<file path="src/rtl/uart_reporter_pkg.sv">
// Shared types and constants for the UART result reporter and its byte serializer.
package uart_reporter_pkg;

  typedef enum logic [2:0] {
    StIdle,
    StFetch,
    StLatch,
    StSend,
    StWaitB,
    StDone
  } reporter_state_t;

  typedef enum logic [1:0] {
    TxIdle,
    TxStart,
    TxData,
    TxStop
  } uart_tx_state_t;

  localparam logic [7:0] UART_HDR0 = 8'hA5;
  localparam logic [7:0] UART_HDR1 = 8'h5A;

endpackage

</file>
<file path="src/rtl/uart_tx.sv">
// 8N1 byte serializer; accepts a byte via valid/ready only while idle.
module uart_tx
  import uart_reporter_pkg::*;
#(
  parameter int unsigned CLKS_PER_BIT = 868
) (
  input  logic       clk,
  input  logic       rst,
  input  logic [7:0] tx_data,
  input  logic       tx_valid,
  output logic       tx_ready,
  output logic       tx_serial
);

  localparam int unsigned CntW = $clog2(CLKS_PER_BIT);

  uart_tx_state_t  state_q, state_d;
  logic [CntW-1:0] cnt_q, cnt_d;
  logic [2:0]      bit_q, bit_d;
  logic [7:0]      shift_q, shift_d;
  logic            line_q, line_d;
  logic            baud_end;

  assign baud_end  = (cnt_q == CntW'(CLKS_PER_BIT - 1));
  assign tx_ready  = (state_q == TxIdle);
  assign tx_serial = line_q;

  always_comb begin
    state_d = state_q;
    cnt_d   = cnt_q;
    bit_d   = bit_q;
    shift_d = shift_q;
    unique case (state_q)
      TxIdle: begin
        if (tx_valid) begin
          shift_d = tx_data;
          cnt_d   = '0;
          bit_d   = '0;
          state_d = TxStart;
        end
      end
      TxStart: begin
        cnt_d = baud_end ? '0 : cnt_q + 1'b1;
        if (baud_end) state_d = TxData;
      end
      TxData: begin
        cnt_d = baud_end ? '0 : cnt_q + 1'b1;
        if (baud_end) begin
          shift_d = shift_q >> 1;
          if (bit_q == 3'd7) state_d = TxStop;
          else               bit_d   = bit_q + 3'd1;
        end
      end
      TxStop: begin
        cnt_d = baud_end ? '0 : cnt_q + 1'b1;
        if (baud_end) state_d = TxIdle;
      end
      default: state_d = TxIdle;
    endcase
    // Line is registered from the current state, so every bit is delayed uniformly by one cycle.
    line_d = 1'b1;
    if (state_q == TxStart)     line_d = 1'b0;
    else if (state_q == TxData) line_d = shift_q[0];
  end

  always_ff @(posedge clk or posedge rst) begin
    if (rst) begin
      state_q <= TxIdle;
      cnt_q   <= '0;
      bit_q   <= '0;
      shift_q <= '0;
      line_q  <= 1'b1;
    end else begin
      state_q <= state_d;
      cnt_q   <= cnt_d;
      bit_q   <= bit_d;
      shift_q <= shift_d;
      line_q  <= line_d;
    end
  end

endmodule

</file>
<file path="src/rtl/uart_reporter.sv">
// Dumps NUM_WORDS 32-bit words over UART, little-endian, address 0 upward.
// Define UART_REPORT_HEADER_EN to prefix each dump with A5 5A NUM_WORDS[7:0].
module uart_reporter
  import uart_reporter_pkg::*;
#(
  parameter int unsigned CLKS_PER_BIT = 868,
  parameter int unsigned NUM_WORDS    = 32,
  parameter int unsigned ADDR_W       = 5
) (
  input  logic              clk,
  input  logic              rst,
  input  logic              dump_start,
  output logic [ADDR_W-1:0] rd_addr,
  input  logic [31:0]       rd_data,
  output logic              tx_serial,
  output logic              busy,
  output logic              done
);

  localparam logic [ADDR_W-1:0] LastAddr = ADDR_W'(NUM_WORDS - 1);

  reporter_state_t   state_q, state_d;
  logic [ADDR_W-1:0] addr_q, addr_d;
  logic [31:0]       word_q, word_d;
  logic [1:0]        idx_q, idx_d;
  logic              busy_q, busy_d;
  logic              tx_valid, tx_ready;
  logic [7:0]        tx_data;
`ifdef UART_REPORT_HEADER_EN
  localparam logic [7:0] NumWordsByte = 8'(NUM_WORDS);
  logic hdr_q, hdr_d;
`endif

  assign rd_addr = addr_q;
  assign busy    = busy_q;
  assign done    = (state_q == StDone);

  always_comb begin
    state_d  = state_q;
    addr_d   = addr_q;
    word_d   = word_q;
    idx_d    = idx_q;
    busy_d   = busy_q;
    tx_valid = 1'b0;
    tx_data  = word_q[7:0];
`ifdef UART_REPORT_HEADER_EN
    hdr_d = hdr_q;
    if (hdr_q) begin
      unique case (idx_q)
        2'd0:    tx_data = UART_HDR0;
        2'd1:    tx_data = UART_HDR1;
        default: tx_data = NumWordsByte;
      endcase
    end
`endif
    unique case (state_q)
      StIdle: begin
        if (dump_start) begin
          busy_d  = 1'b1;
          state_d = StFetch;
`ifdef UART_REPORT_HEADER_EN
          hdr_d = 1'b1;
`endif
        end
      end
      StFetch: state_d = StLatch;
      StLatch: begin
        word_d  = rd_data;
        idx_d   = '0;
        state_d = StSend;
      end
      StSend: begin
        tx_valid = 1'b1;
        if (tx_ready) state_d = StWaitB;
      end
      StWaitB: begin
        if (tx_ready) begin
`ifdef UART_REPORT_HEADER_EN
          // Word 0 is already latched, so the header drains straight into its first byte.
          if (hdr_q) begin
            state_d = StSend;
            if (idx_q == 2'd2) begin
              hdr_d = 1'b0;
              idx_d = '0;
            end else begin
              idx_d = idx_q + 2'd1;
            end
          end else
`endif
          if (idx_q != 2'd3) begin
            idx_d   = idx_q + 2'd1;
            word_d  = word_q >> 8;
            state_d = StSend;
          end else if (addr_q != LastAddr) begin
            addr_d  = addr_q + 1'b1;
            state_d = StFetch;
          end else begin
            state_d = StDone;
          end
        end
      end
      StDone: begin
        busy_d  = 1'b0;
        addr_d  = '0;
        state_d = StIdle;
      end
      default: state_d = StIdle;
    endcase
  end

  always_ff @(posedge clk or posedge rst) begin
    if (rst) begin
      state_q <= StIdle;
      addr_q  <= '0;
      word_q  <= '0;
      idx_q   <= '0;
      busy_q  <= 1'b0;
`ifdef UART_REPORT_HEADER_EN
      hdr_q <= 1'b0;
`endif
    end else begin
      state_q <= state_d;
      addr_q  <= addr_d;
      word_q  <= word_d;
      idx_q   <= idx_d;
      busy_q  <= busy_d;
`ifdef UART_REPORT_HEADER_EN
      hdr_q <= hdr_d;
`endif
    end
  end

  uart_tx #(
    .CLKS_PER_BIT(CLKS_PER_BIT)
  ) u_uart_tx (
    .clk      (clk),
    .rst      (rst),
    .tx_data  (tx_data),
    .tx_valid (tx_valid),
    .tx_ready (tx_ready),
    .tx_serial(tx_serial)
  );

endmodule

</file>
<file path="config.mk">
export PLATFORM = ihp-sg13g2
export DESIGN_NAME = uart_reporter
export DESIGN_NICKNAME = d
export VERILOG_FILES = /design/src/rtl/uart_reporter_pkg.sv /design/src/rtl/uart_tx.sv /design/src/rtl/uart_reporter.sv
export SDC_FILE = /design/constraint.sdc
export NUM_CORES = 1
export LEC_CHECK = 0
export ABC_AREA = 1
export BUFFER_PORTS_ARGS = -buffer_cell sg13g2_buf_4
export CAP_MARGIN = 20
export CELL_PAD_IN_SITES_DETAIL_PLACEMENT = 0
export CELL_PAD_IN_SITES_GLOBAL_PLACEMENT = 1
export CORE_UTILIZATION = 25
export CTS_BUF_LIST = sg13g2_buf_8
export DETAILED_ROUTE_END_ITERATION = 10
export HOLD_SLACK_MARGIN = 0.05
export PLACE_DENSITY_LB_ADDON = 0.12
export SLEW_MARGIN = 15
export SYNTH_ARGS = -nofsm -noshare
export SYNTH_HDL_FRONTEND = slang
export SYNTH_SLANG_ARGS = --single-unit
</file>
<file path="constraint.sdc">
create_clock -name clk -period 2 [get_ports clk]
set_input_delay 0.4 -clock clk [delete_from_list [all_inputs] [get_ports clk]]
set_output_delay 0.4 -clock clk [all_outputs]
set_load 0.005 [all_outputs]
</file>
-- Yosys cells after proc, flatten, opt, wreduce, memory -nomap -nowiden
Index checks and enable logic that the tools add are counted.
- flip-flop bits (word level): 67
- latch bits: 0
- memory bits (writable): 0
- ROM bits: 0
- input bits: 35
- output and inout bits: 8
- word-level logic and storage cells: 89
- memories kept: 0
- $add $sub $neg: 4
- multiply operators: 0
- divide/modulo/power cells: 0
- $lt $le $gt $ge: 0
- equal/unequal tests: 24
- shifts and indexed selects: 0
- muxes and demuxes: 37
- bitwise operators: 0
- reduce and logical (&&, ||, !) cells: 14
- operator list (kind ; count):
    two-way mux 32 bit ; 2
    case mux 32 bit (2 select lines) ; 1
    two-way mux 3 bit ; 8
    two-way mux 10 bit ; 2
    case mux 10 bit (2 select lines) ; 1
    inequality test 2 bit (second input constant) ; 9
    two-way mux 8 bit ; 2
    case mux 8 bit (2 select lines) ; 1
    two-way mux 5 bit ; 3
    case mux 3 bit (5 select lines) ; 1
    two-way mux 2 bit ; 7
    adder 10 x 1 -> 10 bit (second input constant) ; 1
    equality test 10 bit (second input constant) ; 1
    case mux 5 bit (2 select lines) ; 1
    equality test 3 bit (second input constant) ; 3
    AND reduction 3 bit ; 3
    inequality test 2 x 1 -> 1 bit (second input constant) ; 4
    case mux 2 bit (4 select lines) ; 1
    AND reduction 4 bit ; 2
    nonzero test 2 bit ; 4
    equality test 3 x 2 -> 1 bit (second input constant) ; 2
    case mux 3 bit (2 select lines) ; 1
    adder 5 x 1 -> 5 bit (second input constant) ; 1
    inequality test 5 bit (second input constant) ; 1
    other kinds (13) ; 17

-- Logic depth before layout (Yosys ltp)
Gate-level depths: netlist of the first run.
- depth after elaboration: 5
- mapped depth: 10

-- By module
A second synthesis of the first run with hierarchy kept.
- cells, all modules: 409
- area, all modules: 6259.6 um^2
- by module, submodules not included (module ; instances ; cells each ; area each (um^2) ; seq. area each (um^2)):
    uart_reporter ; 1 ; 259 ; 4029.8 ; 2106.5
    uart_tx ; 1 ; 150 ; 2229.9 ; 1175.7

-- Worst setup path after synthesis of the first run
OpenSTA, ideal clock, no wires.
- path kind: reg2reg
- start: register state_q[1]
- end: register word_q[15]
- library setup time: 0.127 ns
- arrival: 0.901 ns
- data required time: 1.873 ns
- path slack: 0.971 ns
- stages on the path, launching flop included: 11
- buffers on the path: 3
- period minus slack after synthesis: 1.029 ns
- cells stage by stage: dfrbpq_1 nor2_2 nand2_1 buf_4 inv_2 nand2_1 nand2_1 nand2_2 buf_4 buf_8 o21ai_1
- longest elaborated chain between the ends: 3
- ends and longest elaborated chain (what ; line ; source):
    from (decl) ; uart_reporter.sv:22 ; reporter_state_t state_q, state_d;
    from (signal assigned) ; uart_reporter.sv:113 ; state_q <= StIdle;
    from (signal assigned) ; uart_reporter.sv:122 ; state_q <= state_d;
    equality test 3 bit / equality test 3 x 2 -> 1 bit (equally long branches) ; uart_reporter.sv:56 ; unique case (state_q)
    inequality test 2 bit (no line) / nonzero test 2 bit (equally long branches) ; - ;
    AND reduction 3 bit (no line) ; - ;
    to (signal assigned) ; uart_reporter.sv:124 ; word_q <= word_d;
    to (decl) ; uart_reporter.sv:24 ; logic [31:0] word_q, word_d;
Parallel ways exist; a longest one is shown, timed or not.
A chain may end at the register's enable or synchronous reset.

-- Worst setup path in the final report of the first run
- start: register state_q[1]
- end: register word_q[4]
Same word-level chain as after synthesis.

==> results.txt, run 1 <==
Port-buffer cells: 42
worst skew pair latency: 0.22 ns
LEAKAGE: 1.04 uW
Post-CTS Hold Buffers: 0
residual DRC count: 0
Synthesized Nets: 443
H-tree Lvls: 4
# setup viols final: 0
TritonRoute pass-1 iters: 4
placer congestion estimate: 0.482
maximum buffer depth of the clock tree: 2
non-filler cells in the finished layout: 500
Layout Nets: 524
drt total wl: 11000 um
CP Class: flop to flop
Multi-input gate area: 0.00234 mm^2
post-place setup slack: 0.509 ns
most frequent cells in the layout: nand2_1, dfrbpq_1, inv_1, o21ai_1, buf_4
Synth top area share: 0.545
post-CTS sizing: 0
Critical Path AT: 1.59 ns
max-fanout violation count: 1
crit-path max FO: 8
row cnt: 40
clock sinks: 67
Worst-Margin Slew: 0.282 ns
Setup Fix Bufs, Post-CTS: 0
vias per cell: 5.50
CP Capture Type: flop
Die W: 190 um
violated checks: fanout limit
Mean Syn Cell Area: 14.8 um^2
Slew Viols, Final: 0
# diodes: 0
Final Hold Viols: 0
Required @ worst endpoint: 2.10 ns
vias in the first global route: 2946
Hold WC Path Type: flop to flop
total negative setup slack: 0 ns
Seq/Total Area, Yosys: 0.545
area grow syn2layout: 19.9%
initial antenna violation count: 0
synth warn: 1
TritonCTS Buffers: 17
Worst IR Drop VDD: 0.0148 V
post-route ant nets: 0
CTS tree: done
share of post-route cells with drive strength above 1: 0.144
floorplan die height: 190 um
Synth area leaders: dfrbpq_1, nand2_1, o21ai_1, nor2_1, a21oi_1
total of max-cap violations: 0
IO Pins: 43
initial core utilization: 0.258
Yosys cell types: 24
Final Critical Period: 1.49 ns
pin count of the biggest net entering global routing: 17
Clock transition at path regs: 0.03 ns
RSZ-0062 raised after global routing: false
Tap Count: 0
dominant cell type by area after synthesis: dfrbpq_1
vias: 2751
post-synthesis cell count: 408
most common cell after layout, fill and taps aside: nand2_1
fmax: 669 MHz
die area: 0.0362 mm^2
Slew HR: 0.887
FF+latch area: 0.00328 mm^2
Detailed Place HPWL: 8440 um
gr usage total: 0.0438
period utilization: 0.747
remaining global-route overflow: 0
Power Dens Cells: 678 mW/mm^2
1st-iter DRT viols: 71
status: finished, violations left
Critical Path Start Type: flop
Mapped Area: 0.00602 mm^2
placed cells: 470
drt wl/cell: 22.0 um
fill count: 1606
first-pass GRT wire length: 18000 um
Core Box Area: 0.0234 mm^2
main flop type after synthesis: dfrbpq_1
CTS root buffer: buf_8
setup ws final: 0.505 ns
post-synthesis register bit count: 67
Final Skew: 0.00513 ns
[sequential cells by signal, indices dropped and copies added (netlist names)]
name                 flops
busy                     1
idx_q                    2
rd_addr                  5
state_q                  3
u_uart_tx.bit_q          3
u_uart_tx.cnt_q         10
u_uart_tx.shift_q        8
u_uart_tx.state_q        2
u_uart_tx.tx_serial      1
word_q                  32
[stage by stage]
step | util | hold WS (ns) | power (uW) | cell area (um^2)
2_1_floorplan | - | 0.259 | 3550 | 6020
3_3_place_gp | 0.289 | 0.278 | 3880 | 6740
3_5_place_dp | 0.289 | 0.281 | 3890 | 6740
4_1_cts | 0.309 | 0.290 | 4960 | 7210
5_1_grt | 0.309 | 0.302 | 5220 | 7210
6_report | 0.309 | 0.286 | 4890 | 7210
[metal layers]
layer   vias up  wire, um  GRT usage
Metal1     1541         -          -
Metal2     1190      5750      0.101
Metal3       20      5140     0.0761
Metal4        0       105   0.000741
Metal5        -         0          0
[worst max-delay path: stages (launching register included)]
cell and delay [ns]:
dfrbpq_1 0.23, nor2_2 0.09, nand2_1 0.22, nor3_2 0.13
inv_1 0.08, nand2_2 0.07, buf_1 0.13, buf_2 0.14
buf_1 0.16, nand2_1 0.08, o21ai_1 0.04
[cell type report]
type | count | area share
Timing Repair Buffer | 73 | 0.116
Multi-Input combinational cell | 280 | 0.325
Sequential cell | 67 | 0.455
Inverter | 50 | 0.0387
Clock buffer | 17 | 0.0556
Clock inverter | 13 | 0.00981
[synthesized netlist by cell type, types with 3 or more instances]
master    number
nand2_1      103
dfrbpq_1      67
o21ai_1       55
inv_1         46
nor2_1        35
a21oi_1       28
nand3_1       17
nor3_1        13
nand2b_1      10
buf_1          6
inv_2          4
nor2_2         4
nor2b_1        3
[worst paths after layout]
check / from / end / slack, ns / depth (start not counted)
min reg2reg: word_q[11] / word_q[11] / 0.29 / 2
min in group asynchronous: rst / busy / 0.48 / 2
max in group asynchronous: rst / u_uart_tx.cnt_q[5] / 1.06 / 4
max: state_q[1] / word_q[4] / 0.51 / 10
max reg2reg: state_q[1] / word_q[4] / 0.51 / 10
min: word_q[11] / word_q[11] / 0.29 / 2
[cell families (layout without fill, tap and decap cells)]
kind of cell | Yosys count | in the layout | synth area share
flip-flops | 67 | 67 | 0.545
buffers and inverters | 61 | 153 | 0.0654
AO/OA/AOI/OAI | 85 | 85 | 0.129
XOR/XNOR | 1 | 1 | 0.00241
AND/OR/NAND/NOR | 194 | 194 | 0.258
[where the power goes]
group          switching, uW  total (uW)  internal [uW]
clock network            403        1040            637
registers                191        2760           2570
logic                    662        1090            429
No activity file was read; power rests on OpenSTA's default activity.
==> run 2: changes to the inputs <==
Clock period 2 ns to 1.51 ns, I/O delays scaled along.
==> results.txt, run 2 (synthesis gave the netlist of run 1 again) <==
vias per cell: 5.51 (+0.13%)
Hold WC Path Type: input port to flop
Post-CTS Hold Buffers: 0 (unchanged)
biggest regs: word_q (32), u_uart_tx.cnt_q (10), u_uart_tx.shift_q (8)
row cnt: 40 (unchanged)
die area: 0.0362 mm^2 (unchanged)
Biggest register: word_q
Non-Filler Cell Area, Final: 0.00729 mm^2 (+1.1%)
setup slack, reg-to-reg: 0.21 ns (-0.29 ns)
post-CTS sizing: 0 (unchanged)
TritonCTS Buffers: 17 (unchanged)
fmax: 770 MHz (+15%)
Metal2 wire length: 5840 um (+1.6%)
1st-iter DRT viols: 85 (+20%)
vias: 2782 (+1.1%)
Metal3 wire length: 5390 um (+4.8%)
violated checks: fanout limit
# diodes: 0 (unchanged)
CP Capture Type: flop
pin count of the biggest net entering global routing: 17 (unchanged)
Core Box Area: 0.0234 mm^2 (unchanged)
Slew Viols, Final: 0 (unchanged)
post-route ant nets: 0 (unchanged)
Logic pwr share: 0.231 (+0.008)
most frequent cells in the layout: nand2_1, dfrbpq_1, inv_1, o21ai_1, buf_4
Slew HR: 0.893 (+0.00568)
share of post-route cells with drive strength above 1: 0.154 (+0.0105)
RSZ-0062 raised after global routing: false
Detailed Place HPWL: 8840 um (+4.8%)
period utilization: 0.860 (+0.113)
Critical Path AT: 1.40 ns (-0.19 ns)
Worst-Margin Slew: 0.268 ns (-0.0142 ns)
worst skew pair latency: 0.23 ns (about the same)
Final Critical Period: 1.30 ns (-0.196 ns)
Power Dens Cells: 899 mW/mm^2 (+32%)
maximum buffer depth of the clock tree: 2 (unchanged)
Worst IR Drop VDD: 0.00584 V (-61%)
initial core utilization: 0.258 (unchanged)
Final Hold Viols: 0 (unchanged)
total of max-cap violations: 0 (unchanged)
Tap Count: 0 (unchanged)
Layout Nets: 529 (+0.95%)
Die W: 190 um (unchanged)
clock network fraction of total power: 0.211 (-0.002)
floorplan die height: 190 um (unchanged)
internal power: 4860 uW (+34%)
max-fanout violation count: 1 (unchanged)
status: finished, violations left
DP Area: 0.00682 mm^2 (+1.1%)
drt total wl: 11300 um (+2.7%)
clock sinks: 67 (unchanged)
initial antenna violation count: 0 (unchanged)
Setup Fix Bufs, Post-CTS: 0 (unchanged)
drt wl/cell: 22.4 um (+1.7%)
Critical Path Start Type: flop
vias in the first global route: 2972 (+0.88%)
DR WL Metal4: 63 um (-40%)
CP Class: flop to flop
H-tree Lvls: 4 (unchanged)
CTS tree: done
Sw Ratio: 0.258 (+0.00136)
Port-buffer cells: 42 (unchanged)
placer congestion estimate: 0.490 (+1.7%)
LEAKAGE: 1.03 uW (-0.27%)
first-pass GRT wire length: 18100 um (+0.76%)
number of flip-flops under the largest register name: 32 (unchanged)
P_sw: 1690 uW (+35%)
area grow syn2layout: 21.1%
remaining global-route overflow: 0 (unchanged)
most common cell after layout, fill and taps aside: nand2_1
crit-path max FO: 8 (unchanged)
total negative setup slack: 0 ns (unchanged)
gr usage total: 0.0443 (+0.000487)
# setup viols final: 0 (unchanged)
minimum hold slack: 0.237 ns (-0.0497 ns)
TritonRoute pass-1 iters: 4 (unchanged)
Clock transition at path regs: 0.03 ns (about the same)
Final Skew: 0.00548 ns (+0.000348 ns)
residual DRC count: 0 (unchanged)
proportion of power drawn by flip-flops and latches: 0.558 (-0.006)
IO Pins: 43 (unchanged)
CTS root buffer: buf_8
Required @ worst endpoint: 1.61 ns (-0.49 ns)
[run 2: cell types whose count changed in the layout (fill, tap and decap cells not counted)]
cell and delta:
inv_1 -1, buf_8 +2, buf_2 +3, inv_2 +1
[run 2: critical path, stage by stage, from the launching register on]
cell and delay (ns):
dfrbpq_1 0.23, nor2_2 0.09, nand2_1 0.18, buf_1 0.19, buf_1 0.13, buf_1 0.14, nor2_1 0.08, a21oi_1 0.05
o21ai_1 0.09
[run 2: stage by stage]
step,setup WS (ns),std cells,power (uW),util
after floorplan,0.420,408,4690,-
after global placement,0.267,475,5240,0.292
after detailed placement,0.209,475,5240,0.292
after CTS,0.191,505,6640,0.312
after global routing,0.0871,505,6980,0.312
final,0.211,505,6550,0.312
[run 2: routing by layer]
metal / GRT usage / vias to the layer above / part of all wire
Metal3: 0.0795 / 12 / 0.48
Metal4: 0 / 0 / 0.0056
Metal2: 0.0995 / 1217 / 0.52
Metal5: 0 / - / 0
Metal1: - / 1553 / -
[run 2: path summary, 6_finish.rpt]
check                                startpoint                    to  depth (start not counted)
max                                  state_q[1]             word_q[1]                          8
min                                 rd_data[25]            word_q[25]                          3
max reg2reg                          state_q[1]             word_q[1]                          8
min reg2reg                u_uart_tx.shift_q[0]   u_uart_tx.tx_serial                          1
max in group asynchronous                   rst  u_uart_tx.state_q[0]                          4
min in group asynchronous                   rst    u_uart_tx.cnt_q[0]                          2
[run 2: cell type report]
cell class | count | area, um^2
Fill cell | 1608 | 16100
Clock buffer | 17 | 401
Multi-Input combinational cell | 280 | 2340
Inverter | 50 | 281
Clock inverter | 13 | 70.8
Sequential cell | 67 | 3280
Timing Repair Buffer | 78 | 913
[run 2: power by group through the flow]
stage          sequential, uW  combinational, uW  clock, uW
3_3_place_gp             3680               1550          0
3_5_place_dp             3690               1540          0
5_1_grt                  3720               1760       1500
4_1_cts                  3670               1550       1420
6_report                 3660               1520       1380
2_1_floorplan            3620               1080          0
==> run 3: changes to the inputs <==
--- a/config.mk
+++ b/config.mk
@@ -11,4 +11,5 @@
 export CELL_PAD_IN_SITES_DETAIL_PLACEMENT = 0
 export CELL_PAD_IN_SITES_GLOBAL_PLACEMENT = 1
+export CORE_ASPECT_RATIO = 0.8
 export CORE_UTILIZATION = 25
 export CTS_BUF_LIST = sg13g2_buf_8
==> constraint.sdc (replaced) <==
create_clock -name clk -period 1.51 [get_ports clk]
set_input_delay 0.151 -clock clk [delete_from_list [all_inputs] [get_ports clk]]
set_output_delay 0.151 -clock clk [all_outputs]
set_load 0.005 [all_outputs]
==> results.txt, run 3 (synthesis gave the netlist of run 1 again) <==
residual DRC count: 0 (unchanged)
Power, Total: 6520 uW (-0.44%)
# setup viols final: 0 (unchanged)
CTS root buffer: buf_8
Post-CTS Hold Buffers: 0 (unchanged)
TritonRoute pass-1 iters: 4 (unchanged)
floorplan die height: 174 um (-8.6%)
most frequent cells in the layout: nand2_1, dfrbpq_1, inv_1, o21ai_1, buf_4
post-CTS sizing: 0 (unchanged)
CTS tree: done
Die W: 208 um (+9.6%)
Hold WC Path Type: input port to flop
Final Critical Period: 1.27 ns (-0.0306 ns)
LEAKAGE: 1.04 uW (+0.71%)
initial antenna violation count: 0 (unchanged)
min-delay src: rd_data[25]
vias per cell: 5.44 (-1.3%)
Detailed Place HPWL: 9070 um (+2.6%)
Tap Count: 0 (unchanged)
Layout Nets: 532 (+0.57%)
minimum hold slack: 0.0834 ns (-0.153 ns)
Slew HR: 0.897 (+0.00367)
Required @ worst endpoint: 1.61 ns (about the same)
biggest regs: word_q (32), u_uart_tx.cnt_q (10), u_uart_tx.shift_q (8)
WHS Path Cells: 3 (unchanged)
initial core utilization: 0.256 (-0.00159)
Final Util: 0.309 (-0.00262)
post-route ant nets: 0 (unchanged)
crit-path max FO: 8 (unchanged)
Worst-Margin Slew: 0.259 ns (-0.00921 ns)
Setup Fix Bufs, Post-CTS: 0 (unchanged)
cells on worst reg2reg path: 8 (unchanged)
clock sinks: 67 (unchanged)
worst skew pair latency: 0.23 ns (about the same)
number of flip-flops under the largest register name: 32 (unchanged)
Worst Hold Path EP: word_q[25]
row cnt: 36 (-10%)
placer congestion estimate: 0.504 (+3.0%)
Critical Path Start Type: flop
gr usage total: 0.0463 (+0.00201)
die area: 0.0362 mm^2 (+0.19%)
vias: 2762 (-0.72%)
RSZ-0062 raised after global routing: false
share of post-route cells with drive strength above 1: 0.144 (-0.0108)
Reg2Reg Capture Point: word_q[19]
fill count: 1621 (+0.81%)
1st-iter DRT viols: 143 (+68%)
H-tree Lvls: 4 (unchanged)
first-pass GRT wire length: 19000 um (+4.8%)
Critical Path AT: 1.37 ns (-0.03 ns)
CP Capture Type: flop
violated checks: fanout limit
placed cells: 478 (+0.63%)
TritonCTS Buffers: 17 (unchanged)
status: finished, violations left
Worst IR Drop VDD: 0.00903 V (+55%)
fmax: 788 MHz (+2.4%)
setup slack, reg-to-reg: 0.24 ns (+0.03 ns)
total of max-cap violations: 0 (unchanged)
pin count of the biggest net entering global routing: 17 (unchanged)
non-filler cells in the finished layout: 508 (+0.59%)
drt total wl: 11600 um (+2.4%)
period utilization: 0.840 (-0.0203)
Final Hold Viols: 0 (unchanged)
remaining global-route overflow: 0 (unchanged)
Biggest register: word_q
# diodes: 0 (unchanged)
Port-buffer cells: 42 (unchanged)
area grow syn2layout: 20.9%
Slew Viols, Final: 0 (unchanged)
maximum buffer depth of the clock tree: 2 (unchanged)
Clock transition at path regs: 0.03 ns (about the same)
CP Class: flop to flop
worst r2r src: state_q[1]
Power Dens Cells: 897 mW/mm^2 (-0.22%)
total negative setup slack: 0 ns (unchanged)
vias in the first global route: 3080 (+3.6%)
Final Skew: 0.00755 ns (+0.00207 ns)
Core Box Area: 0.0235 mm^2 (+0.62%)
max-fanout violation count: 1 (unchanged)
IO Pins: 43 (unchanged)
most common cell after layout, fill and taps aside: nand2_1
drt wl/cell: 22.8 um (+1.8%)
==> run 3: metal layers <==
layer | routed length [um] | up-vias | part of all wire | GRT usage
Metal2 | 5820 | 1205 | 0.50 | 0.0997
Metal5 | 0 | - | 0 | 0
Metal3 | 5750 | 2 | 0.50 | 0.0862
Metal4 | 3 | 0 | 0.00026 | 0
Metal1 | - | 1555 | - | -
==> run 3: power by group <==
part / internal, uW / total, uW / switching, uW
sequential: 3400 / 3660 / 257
clock: 844 / 1370 / 526
combinational: 587 / 1490 / 905
==> run 3: how the worst max path moves through the flow <==
stage                           from         end  cells after the start
after floorplan           state_q[1]  word_q[15]                     10
after global placement    state_q[1]  word_q[19]                      8
after detailed placement  state_q[1]  word_q[19]                      8
after CTS                 state_q[1]  word_q[19]                      8
after global routing      state_q[1]  word_q[19]                      9
final                     state_q[1]  word_q[19]                      8
==> run 3: metrics by stage <==
step | area, um^2 | setup slack, ns
global placement | 6800 | 0.274
detailed placement | 6800 | 0.215
finish | 7270 | 0.242
CTS | 7270 | 0.212
global route | 7270 | 0.0737
floorplan | 6020 | 0.481
==> run 3: cell type report <==
class                           instances  area (um^2)  share of cell area
Sequential cell                        67         3280               0.451
Multi-Input combinational cell        280         2340               0.322
Clock buffer                           17          401              0.0551
Timing Repair Buffer                   81          896               0.123
Inverter                               50          281              0.0387
Clock inverter                         13         70.8             0.00973
==> run 3: worst max-delay path: stages (launching register included) <==
cell and delay [ns]:
dfrbpq_1 0.22, nor2_2 0.09, nand2_1 0.15, buf_1 0.14, buf_1 0.15, buf_1 0.17
nor2_1 0.08, a21oi_1 0.05, o21ai_1 0.09
